## src/rtl/fir_pkg.sv

```systemverilog
// Shared definitions for the sequential FIR MAC: FSM state encoding and
// the accumulator width rule.
package fir_pkg;

  typedef logic [1:0] state_t;

  localparam state_t IDLE = 2'd0;
  localparam state_t MAC  = 2'd1;
  localparam state_t DONE = 2'd2;

  // Accumulator width that holds TAPS full-scale products without overflow.
  function automatic int acc_width(input int dw, input int cw, input int taps);
    return dw + cw + $clog2(taps);
  endfunction

endpackage

```

## src/rtl/fir_mul.sv

```systemverilog
// Combinational unsigned DATA_W x COEF_W multiplier shared by all taps.
module fir_mul #(
  parameter int DATA_W = 4,
  parameter int COEF_W = 4
) (
  input  logic [DATA_W-1:0]        a,
  input  logic [COEF_W-1:0]        b,
  output logic [DATA_W+COEF_W-1:0] p
);

  localparam int PW = DATA_W + COEF_W;

  assign p = PW'(a) * PW'(b);

endmodule

```

## src/rtl/fir_mac_seq.sv

```systemverilog
// Sequential FIR filter: one product per cycle through a single shared
// multiplier, IDLE -> MAC -> DONE handshake FSM.
// Optional build macro FIR_MAC_SAT_EN: saturate the result to OUT_W bits
// instead of wrapping.
module fir_mac_seq
  import fir_pkg::*;
#(
  parameter int DATA_W = 4,
  parameter int COEF_W = 4,
  parameter int TAPS   = 4,
  parameter int OUT_W  = 6
) (
  input  logic                     clk,
  input  logic                     rst,
  input  logic [DATA_W-1:0]        in_data,
  input  logic                     in_valid,
  output logic                     in_ready,
  output logic [OUT_W-1:0]         out_data,
  output logic                     out_valid,
  input  logic                     out_ready,
  input  logic                     coef_we,
  input  logic [$clog2(TAPS)-1:0]  coef_addr,
  input  logic [COEF_W-1:0]        coef_data,
  output logic                     coef_ready,
  output logic                     busy
);

  localparam int AW = acc_width(DATA_W, COEF_W, TAPS);
  localparam int IW = $clog2(TAPS);
  localparam int PW = DATA_W + COEF_W;

  state_t                         state;
  logic [IW-1:0]                  idx;
  logic [AW-1:0]                  acc;
  logic [TAPS-1:0][DATA_W-1:0]    x;
  logic [TAPS-1:0][COEF_W-1:0]    coef;
  logic [PW-1:0]                  prod;
  logic [OUT_W-1:0]               res;
  logic                           accept;
  logic                           coef_wr;
  logic                           last;

  assign in_ready   = (state == IDLE);
  assign coef_ready = (state == IDLE);
  assign busy       = (state != IDLE);
  assign accept     = in_valid && in_ready;
  // Addresses beyond TAPS-1 (non power-of-two tap counts) are dropped.
  assign coef_wr    = coef_we && coef_ready && (int'(coef_addr) < TAPS);
  assign last       = (idx == IW'(TAPS - 1));

  fir_mul #(
    .DATA_W (DATA_W),
    .COEF_W (COEF_W)
  ) u_mul (
    .a (x[idx]),
    .b (coef[idx]),
    .p (prod)
  );

`ifdef FIR_MAC_SAT_EN
  localparam int WW = (AW > OUT_W) ? AW : OUT_W;
  logic [WW-1:0] acc_ext;
  logic [WW-1:0] sat_max;

  // Clamp the final sum to the largest OUT_W value.
  always_comb begin
    acc_ext = WW'(acc);
    sat_max = WW'({OUT_W{1'b1}});
    res     = (acc_ext > sat_max) ? sat_max[OUT_W-1:0] : acc_ext[OUT_W-1:0];
  end
`else
  // Keep the low OUT_W bits of the final sum (modular wrap).
  always_comb begin
    res = OUT_W'(acc);
  end
`endif

  // Coefficient file: writable only while idle, so a write in the same
  // cycle as a sample accept is already visible to the MAC pass.
  always_ff @(posedge clk) begin
    if (rst) begin
      coef <= '0;
    end else if (coef_wr) begin
      coef[coef_addr] <= coef_data;
    end
  end

  // Delay line: slot 0 holds the newest sample; shifts only on accept.
  always_ff @(posedge clk) begin
    if (rst) begin
      x <= '0;
    end else if (accept) begin
      x <= {x[TAPS-2:0], in_data};
    end
  end

  // Control FSM and accumulator. DONE spends its first cycle registering
  // the result, then holds out_valid until the consumer takes it.
  always_ff @(posedge clk) begin
    if (rst) begin
      state     <= IDLE;
      idx       <= '0;
      acc       <= '0;
      out_data  <= '0;
      out_valid <= 1'b0;
    end else begin
      case (state)
        IDLE: begin
          if (accept) begin
            acc   <= '0;
            idx   <= '0;
            state <= MAC;
          end
        end
        MAC: begin
          acc <= acc + AW'(prod);
          if (last) begin
            idx   <= '0;
            state <= DONE;
          end else begin
            idx <= idx + IW'(1);
          end
        end
        DONE: begin
          if (!out_valid) begin
            out_data  <= res;
            out_valid <= 1'b1;
          end else if (out_ready) begin
            out_valid <= 1'b0;
            state     <= IDLE;
          end
        end
        default: state <= IDLE;
      endcase
    end
  end

endmodule

```

## config.mk

```make
export PLATFORM = asap7
export DESIGN_NAME = fir_mac_seq
export DESIGN_NICKNAME = d
export VERILOG_FILES = /design/src/rtl/fir_pkg.sv /design/src/rtl/fir_mul.sv /design/src/rtl/fir_mac_seq.sv
export SDC_FILE = /design/constraint.sdc
export NUM_CORES = 1
export LEC_CHECK = 0
export BUFFER_PORTS_ARGS = -buffer_cell BUFx2_ASAP7_75t_R
export CELL_PAD_IN_SITES_DETAIL_PLACEMENT = 1
export CELL_PAD_IN_SITES_GLOBAL_PLACEMENT = 2
export CORE_ASPECT_RATIO = 0.6
export CORE_MARGIN = 2
export CORE_UTILIZATION = 24
export CORNER = TC
export CTS_BUF_LIST = BUFx8_ASAP7_75t_R
export CTS_CLUSTER_DIAMETER = 20
export DETAILED_ROUTE_END_ITERATION = 8
export GPL_ROUTABILITY_DRIVEN = 0
export PLACE_DENSITY_LB_ADDON = 0.1
export SYNTH_ARGS = -nofsm -noshare
export SYNTH_HDL_FRONTEND = slang
export SYNTH_SLANG_ARGS = --single-unit
```

## constraint.sdc

```tcl
# times in ps, capacitances in fF
create_clock -name clk -period 600 [get_ports clk]
set_input_delay 60 -clock clk [delete_from_list [all_inputs] [get_ports clk]]
set_output_delay 60 -clock clk [all_outputs]
set_load 3 [all_outputs]
```

# After elaboration in Yosys (flattened, before gate mapping)
# Cells that the tools add are included.
# Widths: inputs -> output; s select.
# totals
regBits	53
latch_bits	0
ramBits	0
rom_bits	0
inputBits	15
wordCells	55
n_memories	0
# op_classes
add_sub_neg	2
n_mul	1
div	0
order_cmp	3
eq_ne	7
n_shift	0
mux	19
bitwise_logic	1
reduce_logical	9
# op_table
operator	n
$pmux 10 s2	1
$bmux 4 s2	2
$bwmux 16	1
$mux 2	6
$mux 4	3
$add 10x8->10	1
$mux 10	1
$demux 4 s2	1
$mul 4x4->8	1
$lt 2x3->1 const B	2
$ne 2x2->1 const B	3
$pmux 2 s3	1
$eq 2x2->1 const B	2
$pmux 2 s2	1
$reduce_and 2->1	2
$reduce_and 4->1	1
$reduce_bool 2->1	2
$logic_and 1x1->1	3
$add 2x1->2 const B	1
$eq 2x1->1 const B	1
$ge 2x1->1 const B	1
$logic_not 2->1	1
$mux 1	2
$ne 2x1->1 const B	1
$not 1->1	1

# Logic depth before layout (Yosys ltp)
# Gate-level depths: netlist (run 1).
# logic_depth
ltp_word	5
mapped_depth	18

# Hierarchy
# From an unflattened synthesis (run 1), not the netlist that was laid out.
# hier_totals
hier_cells	369
hier_area_um2	45.169
# modules_own_cells
mod	n_inst	cells_each	area_per_inst_um2	seq_area_each_um2
fir_mac_seq	1	295	36.902	14.288
fir_mul	1	74	8.267	0.000

# Worst setup path after synthesis (run 1)
# No wires, ideal clock.
# synth_timing
kind	reg2reg
from	reg idx[1]
to	reg acc[5]
setup_time_ps	20.3
t_arrival_ps	572.5
t_required_ps	579.7
slack_ps	7.3
stages_incl_launch_ff	19
path_buffers	2
synth_period_minus_slack_ps	592.7
cell_sequence	DFFHQNx1 > BUFx6f > BUFx12f > OA211x2 > OR2x2 > NAND2x1 > XNOR2x2 > AND3x1 > INVx1 > AND2x2 > FAx1 > INVx1 > FAx1 > MAJx2 > MAJx2 > XNOR2x1 > OR3x1 > NAND2x1 > AO221x2
# synth_between
elab_chain_cells	5
# synth_rtl
item	line_no	text
start, declared	fir_mac_seq.sv:33	logic [IW-1:0] idx;
start signal, assigned	fir_mac_seq.sv:121	idx <= idx + IW'(1);
$bmux 4 s2 (on tied branches)	fir_mac_seq.sv:55, fir_mac_seq.sv:56	
$mux 4 (on tied branches)	fir_mac_seq.sv:55, fir_mac_seq.sv:56	
$mul 4x4->8 (*)	fir_mul.sv:13	assign p = PW'(a) * PW'(b);
$add 10x8->10 (*)	fir_mac_seq.sv:116	acc <= acc + AW'(prod);
$pmux 10 s2 (*)	fir_mac_seq.sv:107	case (state)
end signal, assigned	fir_mac_seq.sv:116	
end, declared	fir_mac_seq.sv:34	logic [AW-1:0] acc;
# Mark *: on every way between the ends. The rest lies on a longest branch, timed or not. The select of a mux whose other input is x is not followed.
# A chain may end at the register's enable or synchronous reset.

# Worst setup path in the final report (run 1)
# Same ends and word-level chain as after synthesis.

==> results.md, run 1 <==
- Across every metal layer, demand over resource in global routing totals 3.82%.
- In this run the number of H-tree levels came out at 2.
- The CTS clock-pin slew for the worst setup and hold paths is 21 ps.
- The internal power is 0.000158 W.
- In the post-synthesis netlist, the biggest area contributors are DFFHQNx1, OA211x2, NAND2x1, AO211x2, INVx1.
- Once detail routing completed, the nets flagged for antenna violations numbered 0.
- The leading area contributor after synthesis is DFFHQNx1.
- The slowest stage of the critical path is the FAx1 cell.
- The largest net degree at the start of global routing is 44.
- The HPWL after detailed placement is 734 um.
- The total I/O pin count is 25.
- Summing the areas of all fa, ha and maj instances in the mapped netlist gives 4.13% of the synthesized area.
- In this run, flip-flops and latches consume 47.6% of the power.
- Of the total power, the clock network draws 32.2%.
- The worst setup margin is 22.4 ps.
- The most used flip-flop cell after synthesis is DFFHQNx1.
- The count of endpoints failing setup in the final report is 0.
- Cells with a size suffix above 1 make up 46.4% of the layout.
- Of the post-synthesis cell area, the dominant cell type holds 33.7%.
- TritonCTS built the clock tree.
- The detailed-route vias per instance is 6.50.
- The average wire per standard cell is 2.18 um.
- The count of input and output buffers is 24.
- The leakage dissipation is 46.8 nW.
- The die covers 302 um^2.
- Prior to clock tree synthesis, the placed netlist has a worst setup slack of 8.05 ps.
- The routed layout has 2819 vias.
- The root buffer cell chosen for the clock tree is BUFx8.
- The floorplan has 37 rows.
- The critical path is of the flip-flop to flip-flop type.
- The M4 layer wire length in the routed design is 43 um.
- STA classifies the critical path endpoint as a flip-flop.
- The smallest clock period supported by the final layout is computed as 578 ps.
- Together, buffers and inverters on the worst path number 3.
- The share of synthesized area occupied by flip-flops and latches is 33.7%.
- The most common cell in the synthesized netlist is NAND2x1.
- The post-synthesis cell count is 323.
- The placeable core area is 170 um^2.
- The total wire length is 947 um.
- The startpoint class of the critical path is a flip-flop.
- The required time of the worst setup path is 650 ps.
- Of all flip-flops after synthesis, the portion carrying an async set or reset was 0%.
- The cell area that synthesis handed to floorplanning was 42.3 um^2.
- From bottom edge to top edge, the die measures 14.3 um.
- The via count of the first global-routing pass came to 2628.
- The relative max-transition margin is 51.1%.
- The compound-cell area share of the yosys netlist is 25.0%.
- Summing the areas of all and, or, nand and nor instances in the mapped netlist gives 23.6% of the synthesized area.
- Dividing the synthesized area by the synthesized cell count gives 0.131 um^2.
- The count of endpoints failing hold in the final timing report is 0.
- The fmax is 1730 MHz.
- The floorplan step set the die width to 21.1 um.
- The share of total power dissipated in combinational logic is 20.2%.
- The run finished with clean final reports.
- In the final routing, the length of wire on M2 measures 524 um.
- The iteration-0 DRC count of the detailed router is 38.
- The synthesized netlist net count is 344.
- The maximum buffer depth of the clock tree is 2.
- Buffers inserted to repair hold after CTS numbered 0.
- Power spread over the standard cell area amounts to 4620 nW/um^2.
- The maximum cell stage delay along the critical path is 66 ps.
- The number of library cell types mapped by synthesis is 35.
- Relative to the synthesized area, the layout overhead comes to 14.7%.
- Traced cell by cell, the critical path runs through BUFx6f > BUFx12f > NAND2x2 > OA211x2 > AO21x2 > NAND2x2 > XOR2x2 > XNOR2x2 > FAx1 > FAx1 > INVx1 > MAJx2 > MAJx2 > XNOR2x1 > OR3x1 > AND4x1 > AO221x2.
- The kind of cell with the highest combined delay along the critical path is adder cells.
- Along the worst path, the maximum fanout reaches 8.
- For the final database, setup skew stands at 3.33 ps.
- The post-placement cell area is 45.8 um^2.
- The number of maximum-capacitance constraint violations is 0.
- For this configuration, the core starts out at a cell density of 24.8%.
- For the pin with the worst max-slew slack, the measured transition is 156 ps.
- The design area is 48.6 um^2.
- The synthesized netlist devotes 5.48% of its cell area to XOR and XNOR gates.
- Across all hold checks on the routed design, the worst slack comes to 35.8 ps.
- The combinational family with the most area after synthesis is compound AO/OA/AOI/OAI gates.
- The final-report max-slew violation count was 0.
- The worst path arrival time is 628 ps.
- The yosys synthesis warning count is 1.
- VDD sags by at most 1110 uV.
- The first global-routing pass estimated 1.47 mm of wire.
- Ranked by instance count, the synthesized netlist is headed by NAND2x1, DFFHQNx1, OA211x2, INVx1, AND2x2.
- The number of antenna diodes in the final layout is 0.
- The DRC violation count after routing is 0.
- The routed length on M3 is 356 um.
- The worst path uses 96.3% of the clock period.
- In this run the power spent charging and discharging nets is 0.0000667 W.
- The total iterations of the first detailed-routing run is 3.
- For this run the aggregate overflow at the end of global routing stands at 0.
- The final net count is 380.
- The source-to-sink clock delay at the later pin of the worst-skew pair is 52 ps.
- The class of the most critical hold timing path is primary input to flip-flop.
- The number of clock buffers added by TritonCTS is 5.
- The clock net in this run drives a total of 49 sinks.
- The total of flip-flops plus latches after synthesis is 49.
- Of the total power, the share spent switching nets is 29.7%.
power by group through the flow:
stage | Sequential, W | Clock (W) | Combinational (W)
2_1_floorplan | 0.000110 | 0 | 0.0000353
3_3_place_gp | 0.000111 | 0 | 0.0000425
3_5_place_dp | 0.000111 | 0 | 0.0000427
4_1_cts | 0.000107 | 0.0000741 | 0.0000428
5_1_grt | 0.000107 | 0.0000773 | 0.0000481
6_report | 0.000107 | 0.0000722 | 0.0000454
kinds of logic after synthesis:
kind of cell,count (synthesis)
compound gates,81
xor+xnor,14
fa+ha+maj,10
buf+inv,58
flops,49
simple gates,111
sequential cells by signal, indices dropped and copies added, names as in the netlist:
signal / cells
out_data: 6
coef: 16
acc: 6
out_valid: 1
x: 16
idx: 2
state: 2
worst register-to-register path, stage delays in order, from the launching register on:
cell      delay, ps
DFFHQNx1         65
BUFx6f           28
BUFx12f          19
NAND2x2           8
OA211x2          35
AO21x2           31
NAND2x2          17
XOR2x2           25
XNOR2x2          37
FAx1             67
FAx1             50
INVx1            19
MAJx2            32
MAJx2            30
XNOR2x1          25
OR3x1            35
AND4x1           19
AO221x2          34
placed cells by master (no fill, tap or decap), types with 2 or more instances in the layout:
cell type / synthesis / final
AND2x2: 18 / 18
AND2x4: 2 / 2
AND3x1: 7 / 7
AO211x2: 10 / 10
AO21x1: 4 / 4
AO22x1: 2 / 2
AO22x2: 2 / 2
AO32x1: 2 / 2
AOI21x1: 3 / 3
BUFx2: 15 / 24
BUFx3: 0 / 20
BUFx6f: 2 / 2
BUFx8: 0 / 5
DFFHQNx1: 49 / 49
FAx1: 6 / 6
INVx1: 39 / 39
MAJx2: 4 / 4
NAND2x1: 56 / 49
NAND2x2: 0 / 7
NOR2x1: 9 / 9
OA211x2: 45 / 45
OA21x2: 5 / 5
OAI21x1: 4 / 4
OAI22x1: 2 / 2
OR2x2: 7 / 7
OR3x1: 7 / 7
OR4x1: 2 / 2
XNOR2x1: 4 / 4
XNOR2x2: 6 / 6
XOR2x2: 3 / 3
layout make-up:
cell class                      instances  area, um^2
Sequential cell                        49        14.3
Inverter                               40        1.76
Fill cell                             905         122
Clock buffer                            5       0.875
Multi-Input combinational cell        216        25.0
Tap cell                               74        2.16
Timing Repair Buffer                   47        4.05
Clock inverter                          3       0.365
final timing paths:
check                                 start     endpoint  slack, ps  cells past startpoint
worst min-delay path                    rst       idx[1]         36                      2
worst max register to register       idx[1]       acc[5]         22                     17
worst max-delay path                 idx[1]       acc[5]         22                     17
worst min register to register  out_data[4]  out_data[4]         75                      2
through the flow:
step	total power, W	util (%)	instances	TNS [ps]
after floorplan	0.000145	-	323	0
after global placement	0.000153	26.9	416	0
after detailed placement	0.000153	26.9	416	0
after CTS	0.000224	27.6	424	0
after global routing	0.000232	28.5	434	-0.513
final	0.000224	28.5	434	0
metal layers:
layer	part of all wire, %	GRT usage [%]	vias up
M1	-	-	1139
M6	0	0	0
M2	55	10.6	1578
M4	4.5	1.34	20
M7	0	0	-
M3	38	5.77	82
M5	2.4	1.12	0
repair_timing:
item,CTS,global route
resized for setup,0,10
setup buffers,0,10
setup endpoints to repair,0,1
Note: power is estimated with default switching activity, not from simulation.
==> run 2: changes to the inputs <==
--- a/config.mk
+++ b/config.mk
@@ -5,11 +5,12 @@
 export SDC_FILE = /design/constraint.sdc
 export NUM_CORES = 1
 export LEC_CHECK = 0
+export ABC_AREA = 1
 export BUFFER_PORTS_ARGS = -buffer_cell BUFx2_ASAP7_75t_R
 export CELL_PAD_IN_SITES_DETAIL_PLACEMENT = 1
 export CELL_PAD_IN_SITES_GLOBAL_PLACEMENT = 2
 export CORE_ASPECT_RATIO = 0.6
-export CORE_MARGIN = 2
+export CORE_MARGIN = 0.75
 export CORE_UTILIZATION = 24
 export CORNER = TC
 export CTS_BUF_LIST = BUFx8_ASAP7_75t_R
==> run 2 against run 1 <==
  * Core utilization fell by 0.96 points
  * First-iteration DRC count rose by 11%
  * Clock skew is 0.49 ps lower
  * Global-route usage increased by 1.6 points
  * Clock power fell by 8.6%
  * Cell count up 5.8%
  * Die area shrank 26%
  * Area after synthesis up 1.4%
  * Fmax up 1.2%
  * Via count increased by 3.0%
  * Power increased by 16%
  * Critical endpoint unchanged
  * Largest cell class unchanged
==> results.md, run 2 <==
- The run finished with clean final reports.
- The final critical path time including I/O delays and setup is 571 ps (-6.71 ps).
- The share of the clock period used by the worst path after layout came to 95.1% (-1.1 points).
- The required time of the worst setup path came to 638 ps (-12 ps).
- The leading area contributor after synthesis is DFFHQNx1.
- The final-report max-slew violation count came to 0 (unchanged).
- The most common cell after layout, fill and taps aside is NAND2x1.
- The final net count is 403 (+6.1%).
- The placement row count is 38 (+2.7%).
- The library cells used most frequently in the layout, excluding fill and tap cells, are NAND2x1, DFFHQNx1, INVx1, NOR2x1, OA211x2.
- The number of H-tree levels is 2 (unchanged).
- The fraction of post-synthesis cell area in the top cell type by area is 33.3% (-0.47 points).
- The global-route wire length before repair is 1.46 mm (-0.88%).
- The reg-to-reg setup timing slack was 29 ps (+7 ps).
- The number of library cell types mapped by synthesis is 29 (-17%).
- The count of endpoints failing hold in the final timing report is 0 (unchanged).
- The worst setup margin is 29.1 ps (+6.71 ps).
- The worst path arrival time is 609 ps (-19 ps).
- The startpoint identified for the worst register-to-register timing path is idx[0].
- The total I/O pin count came to 25 (unchanged).
- The most critical setup path has its endpoint at acc[5].
- TritonCTS built the clock tree.
- The most used flip-flop cell after synthesis is DFFHQNx1.
- The starting density of the core is 24.3% (-0.54 points).
- The power density relative to cell area is 5330 nW/um^2 (+15%).
- The count of input and output buffers is 24 (unchanged).
- The global-route usage over all layers is 5.41% (+1.6 points).
- The area enclosed by the die boundary was 223 um^2 (-26%).
- The number of clock buffers inserted by TritonCTS is 5 (unchanged).
- After synthesis, the cell types taking the most area are DFFHQNx1, OA211x2, NAND2x1, NOR2x1, OAI21x1.
- The detailed-route vias per instance is 6.32 (-2.6%).
- The relative max-transition margin is 27.7% (-23 points).
- The remaining global-route overflow is 0 (unchanged).
- The largest net degree at the start of global routing is 35 (-20%).
- The half-perimeter wire length after placement is 720 um (-1.9%).
- Tracing the worst setup path back leads to its startpoint at idx[0].
- Sorting the synthesized cells by how often they occur yields NAND2x1, DFFHQNx1, INVx1, NOR2x1, OA211x2.
- The total of flip-flops plus latches after synthesis is 49 (unchanged).
- The overall power after layout is 0.000259 W (+16%).
- The count of fill cells added during filler insertion was 937 (+3.5%).
- The total iterations of the first detailed-routing run is 2 (-1).
- The number of maximum-capacitance constraint violations is 0 (unchanged).
- The worst clock skew came to 2.84 ps (-0.488 ps).
- The actual transition at the worst max-transition pin was 231 ps (+75.0 ps).
- The via count of the routed design is 2903 (+3.0%).
- The fraction of final layout cells sized beyond drive strength 1 is 33.2% (-13 points).
- The count of inserted antenna diode cells was 0 (unchanged).
- The count of endpoints failing setup in the final report is 0 (unchanged).
- The maximum buffer depth of the clock tree is 2 (unchanged).
- The root buffer cell is BUFx8.
- The worst hold path belongs to the class primary input to flip-flop.
- The synthesized netlist net count is 363 (+5.5%).
- The number of hold-repair buffers added at the cts stage is 0 (unchanged).
- Compared with the post-synthesis result, the final layout area differs by 13.3%.
- The residual antenna-violating net count after detailed routing is 0 (unchanged).
- Setup repair after global routing left no endpoint under its margin.
- The yosys synthesis warning count is 1 (unchanged).
- The post-synthesis cell count is 342 (+5.9%).
- The clock sink count is 49 (unchanged).
- The CTS clock-pin slew for the worst setup and hold paths is 20 ps (about the same).
- The most common cell in the synthesized netlist is NAND2x1.
- The summed negative setup slack over all endpoints is 0 ps (unchanged).
- The via count of the first global-routing pass is 2735 (+4.1%).
- The highest ir drop seen on vdd is 1160 uV (+4.4%).
- The average wire per standard cell is 2.02 um (-7.6%).
- The worst reg2reg path endpoint is acc[5].
- The placeable core area is 177 um^2 (+3.7%).
- The source-to-sink clock delay at the later pin of the worst-skew pair came to 50 ps (about the same).
- The share of synthesized area occupied by flip-flops and latches is 33.3% (-0.47 points).
- STA classifies the critical path startpoint as a flip-flop.
- The iteration-0 DRC count of the detailed router is 42 (+11%).
- The mapped cell area is 42.9 um^2 (+1.4%).
- The DRC violation count after routing was 0 (unchanged).
- The chip height is 11.9 um (-17%).
- The largest fanout of any net on the critical path is 7 (-1).
- The depth of the worst register-to-register path is 20 (+3).
- The share of async-settable or async-resettable flops after synthesis came to 0% (unchanged).
- The post-synthesis average cell area is 0.126 um^2 (-4.2%).
- The total wire length came to 925 um (-2.3%).
- The pre-CTS worst setup slack is 16.0 ps (+7.98 ps).
- The largest registers in the layout are coef (16), x (16).
- The worst setup path is of the flip-flop to flip-flop kind.
- The fmax is 1750 MHz (+1.2%).
- The leakage dissipation is 45.2 nW (-3.3%).
- The overall die width is 18.8 um (-11%).
- The kind of capture point of the worst setup path is a flip-flop.
run 2: cell count changes after synthesis, sizes merged, moves of 5 or more:
| cell | change |
|---|---|
| AO211 | -10 |
| OAI21 | +15 |
| OR2 | -6 |
| XNOR2 | -7 |
| NOR2 | +41 |
| AND2 | -8 |
| OAI22 | +6 |
| BUF | -5 |
| INV | +9 |
run 2: routing by layer:
metal / track usage (%) / wire length [um]
M2: 14.9 / 503
M3: 8.86 / 368
M4: 1.40 / 33
M5: 1.40 / 20
M6: 0 / 0
M7: 0 / 0
run 2: where the power goes:
group	switching, W	internal [W]	leakage, nW
Combinational	0.0000431	0.0000330	32.9
Sequential	0.00000808	0.000109	10.9
Clock	0.0000354	0.0000306	1.42
run 2: worst min path at each step:
stage | cells after the start | from | endpoint | slack (ps)
global route | 2 | rst | acc[1] | 29
global placement | 2 | acc[2] | acc[2] | 75
detailed placement | 2 | acc[2] | acc[2] | 75
floorplan | 1 | rst | acc[1] | 55
finish | 2 | rst | acc[1] | 29
CTS | 2 | rst | acc[1] | 29
run 2: cell type report:
type,instances,area [um^2],share of cell area (%)
Multi-Input combinational cell,231,24.9,51.2
Sequential cell,49,14.3,29.4
Timing Repair Buffer,46,3.79,7.79
Inverter,49,2.36,4.86
Tap cell,76,2.22,4.56
Clock buffer,5,0.875,1.80
Clock inverter,3,0.219,0.450
run 2: timing repair:
| action | in CTS | in global routing |
|---|---|---|
| setup endpoints to repair | 0 | 1 |
| resized for setup | 0 | 2 |
| setup buffers | 0 | 16 |
run 2: metrics by stage:
step	std cells	util, %	hold WS [ps]	area [um^2]
6_report	459	27.5	28.5	48.6
5_1_grt	459	27.5	28.7	48.6
4_1_cts	443	26.7	28.7	47.1
3_5_place_dp	435	26.0	75.3	46.0
3_3_place_gp	435	26.0	75.0	46.0
2_1_floorplan	342	-	54.7	42.9
run 2: logic make-up (layout without fill, tap and decap cells):
family | after synthesis | in the layout | share of synthesized area, %
flops | 49 | 49 | 33.3
xor+xnor | 11 | 11 | 4.21
compound gates | 87 | 87 | 23.9
fa+ha+maj | 7 | 7 | 3.16
simple gates | 126 | 126 | 26.5
buf+inv | 62 | 103 | 8.90
run 2: critical path: stages (launching register included):
cell	delay [ps]
DFFHQNx1	58
BUFx6f	29
BUFx3	25
OAI21x1	18
OAI22x1	24
NOR2x1	20
NOR2x1	18
AOI21x1	17
XNOR2x2	39
FAx1	66
FAx1	38
INVx1	20
NOR2x1	16
INVx2	12
OA21x2	18
AO22x1	28
XOR2x2	37
XNOR2x2	37
OAI21x1	9
NAND2x1	12
AOI21x1	12
==> run 3: changes to the inputs <==
==> constraint.sdc (replaced) <==
# times in ps, capacitances in fF
create_clock -name clk -period 480 [get_ports clk]
set_input_delay 48 -clock clk [delete_from_list [all_inputs] [get_ports clk]]
set_output_delay 48 -clock clk [all_outputs]
set_load 3 [all_outputs]
==> run 3 against run 2 <==
  * The run now ends with setup timing unresolved
  * Routed wire length grew 1.7%
  * Critical path type unchanged
  * Sequential share of layout area fell by 2.5 points
  * Core utilization rose by 2.5 points
  * Via count increased by 3.8%
  * First-iteration DRC count is 93% higher
  * Worst hold slack worse by 13 ps
  * Largest power group unchanged
  * Worst setup slack got worse by 83 ps
  * Clock-buffer cell count unchanged
  * Non-clock buffer count up 45
==> results.md, run 3 (synthesis results as in run 2) <==
- The chip height was 11.9 um (unchanged).
- The number of clock buffers inserted by TritonCTS is 5 (unchanged).
- The kind of capture point of the worst setup path is a flip-flop.
- The class of the most critical hold timing path is primary input to flip-flop.
- The post-placement cell area came to 51.0 um^2 (+11%).
- The fraction of final layout cells sized beyond drive strength 1 was 41.8% (+8.7 points).
- The half-perimeter wire length after placement came to 748 um (+3.8%).
- The detailed-route vias per instance was 5.98 (-5.5%).
- The number of hold-repair buffers added at the cts stage is 0 (unchanged).
- The number of maximum-capacitance constraint violations was 0 (unchanged).
- The overall die width is 18.8 um (unchanged).
- The largest net degree at the start of global routing is 38 (+8.6%).
- The total iterations of the first detailed-routing run is 4 (+2).
- The average wire per standard cell came to 1.87 um (-7.4%).
- The worst setup margin was -54.1 ps (-83.2 ps).
- The CTS clock-pin slew for the worst setup and hold paths was 18 ps (-2 ps).
- The remaining global-route overflow was 0 (unchanged).
- The most critical setup path has its startpoint at idx[0].
- The largest fanout of any net on the critical path was 8 (+1).
- The relative max-transition margin is 29.0% (+1.3 points).
- The count of endpoints failing hold in the final timing report is 0 (unchanged).
- The count of inserted antenna diode cells came to 0 (unchanged).
- The checks that failed: setup timing.
- The count of input and output buffers is 24 (unchanged).
- The leakage dissipation is 53.8 nW (+19%).
- The run finished, with violations left.
- Among all stages on the critical path, the largest delay is contributed by DFFHQNx1.
- The startpoint class of the critical path is a flip-flop.
- The required time of the worst setup path is 519 ps (-118 ps).
- The share of the clock period used by the worst path after layout was 111% (+16 points).
- The design area was 53.1 um^2 (+9.3%).
- The via count of the first global-routing pass was 2936 (+7.3%).
- The M4 layer wire length in the routed design is 28 um (-15%).
- The M2 wire length came to 526 um (+4.6%).
- The DRC violation count after routing was 0 (unchanged).
- The layout overhead on the synthesized area is 23.8%.
- The startpoint identified for the worst register-to-register timing path is idx[0].
- The maximum cell stage delay along the critical path was 57 ps (-9 ps).
- The core utilization of the finished layout is 30.1% (+2.5 points).
- The overall power after layout is 0.000336 W (+30%).
- The highest ir drop seen on vdd came to 1660 uV (+43%).
- The final-report max-slew violation count came to 0 (unchanged).
- The fmax is 1870 MHz (+6.9%).
- The worst path arrival time was 573 ps (-35 ps).
- The largest registers in the layout are coef (16), x (16).
- In this run the most critical hold path is launched from rst.
- The power density relative to cell area is 6330 nW/um^2 (+19%).
- The number of H-tree levels came to 2 (unchanged).
- TritonCTS built the clock tree.
- The actual transition at the worst max-transition pin is 227 ps (-4.09 ps).
- The iteration-0 DRC count of the detailed router is 81 (+93%).
- The worst clock skew was 3.02 ps (+0.185 ps).
- The total wire length is 941 um (+1.7%).
- The root buffer cell is BUFx8.
- The placement row count is 38 (unchanged).
- The most common cell after layout, fill and taps aside is BUFx3.
- The final net count is 449 (+11%).
- The count of endpoints failing setup in the final report is 3 (+3).
- Setup repair after global routing could not meet its margin everywhere.
- The maximum buffer depth of the clock tree was 2 (unchanged).
- The placeable core area came to 177 um^2 (unchanged).
- Walking the worst path, the cells encountered are BUFx6f > INVx11 > NOR2x2 > OAI22x1 > NOR2x1 > NOR2x1 > AOI21x1 > XNOR2x2 > FAx1 > FAx1 > INVx1 > NOR2x2 > INVx2 > OA21x2 > AO22x2 > XOR2x2 > XNOR2x2 > OAI21x1 > NAND2x1 > AOI21x1.
- The routed length on M3 came to 365 um (-0.82%).
- The source-to-sink clock delay at the later pin of the worst-skew pair is 50 ps (about the same).
- The critical path is of the flip-flop to flip-flop type.
- The final-layout worst hold slack is 15.1 ps (-13.4 ps).
- The area enclosed by the die boundary is 223 um^2 (unchanged).
- The global-route usage over all layers came to 5.60% (+0.19 points).
- Leaving out fill and tap cells, the most frequent cells in the layout are BUFx3, NAND2x1, DFFHQNx1, INVx1, OA211x2.
- The clock sink count was 49 (unchanged).
- The total I/O pin count is 25 (unchanged).
- The final critical path time including I/O delays and setup is 534 ps (-36.8 ps).
- The detailed router used layers up to and including M5.
- The global-route wire length before repair is 1.53 mm (+4.8%).
- The via count of the routed design is 3012 (+3.8%).
- The residual antenna-violating net count after detailed routing is 0 (unchanged).
- The starting density of the core was 24.3% (unchanged).
-- run 3: changes by cell type in the layout (fill, tap and decap cells not counted) --
cell | before | now
BUFx3 | 20 | 64
NOR2x1 | 44 | 40
INVx2 | 2 | 3
NOR2x2 | 6 | 10
INVx6 | 1 | 0
CKINVDCx5p33 | 0 | 1
INVx4 | 0 | 1
BUFx6f | 2 | 3
AO22x2 | 0 | 1
INVx1 | 47 | 45
AO22x1 | 1 | 0
-- run 3: cell type report --
class | instances | area (um^2)
clock inverter | 2 | 0.379
multi-input combinational | 231 | 25.1
inverter | 49 | 2.38
sequential | 49 | 14.3
timing repair inverter | 1 | 0.0875
fill | 978 | 124
timing repair buffer | 91 | 7.79
clock buffer | 5 | 0.875
tap | 76 | 2.22
-- run 3: per-stage QoR --
stage	TNS [ps]	worst slack, ps	instances
after floorplan	-87.0	-72.4	342
after global placement	-113	-59.0	491
after detailed placement	-119	-66.1	491
after CTS	-109	-58.9	500
after global routing	-171	-76.8	504
final	-105	-54.1	504
-- run 3: worst max-delay path, delay by kind of cell, from the launching register on --
family                   cells  cell delay [ps]
AND/OR/NAND/NOR              5               86
buffers and inverters        4               79
XOR/XNOR                     3              105
AO/OA/AOI/OAI                6              105
flip-flops                   1               57
adder cells (fa/ha/maj)      2               87
-- run 3: worst paths after layout --
check,slack [ps],cells past startpoint,end
hold / removal,15,2,acc[5]
setup / recovery,-54,20,acc[5]
setup reg to reg,-54,20,acc[5]
hold reg to reg,76,2,out_data[4]
-- run 3: repair_timing --
item                       4_1_cts  5_1_grt
setup endpoints to repair        3        3
pin swaps                        6       15
resized for setup                2        5
setup buffers                    3        3
gates cloned                     0        1
-- run 3: where the power goes --
part           internal [W]  switching (W)  leakage, nW
logic             0.0000516      0.0000592         41.5
registers          0.000136     0.00000840         10.9
clock network     0.0000378      0.0000429         1.39
total              0.000226       0.000111         53.8
-- run 3: layer usage --
layer  up-vias  track usage [%]
M1        1273                -
M2        1638             15.9
M3          76             8.96
M4          25             1.32
M5           0             1.42
M6           0                0
M7           -                0
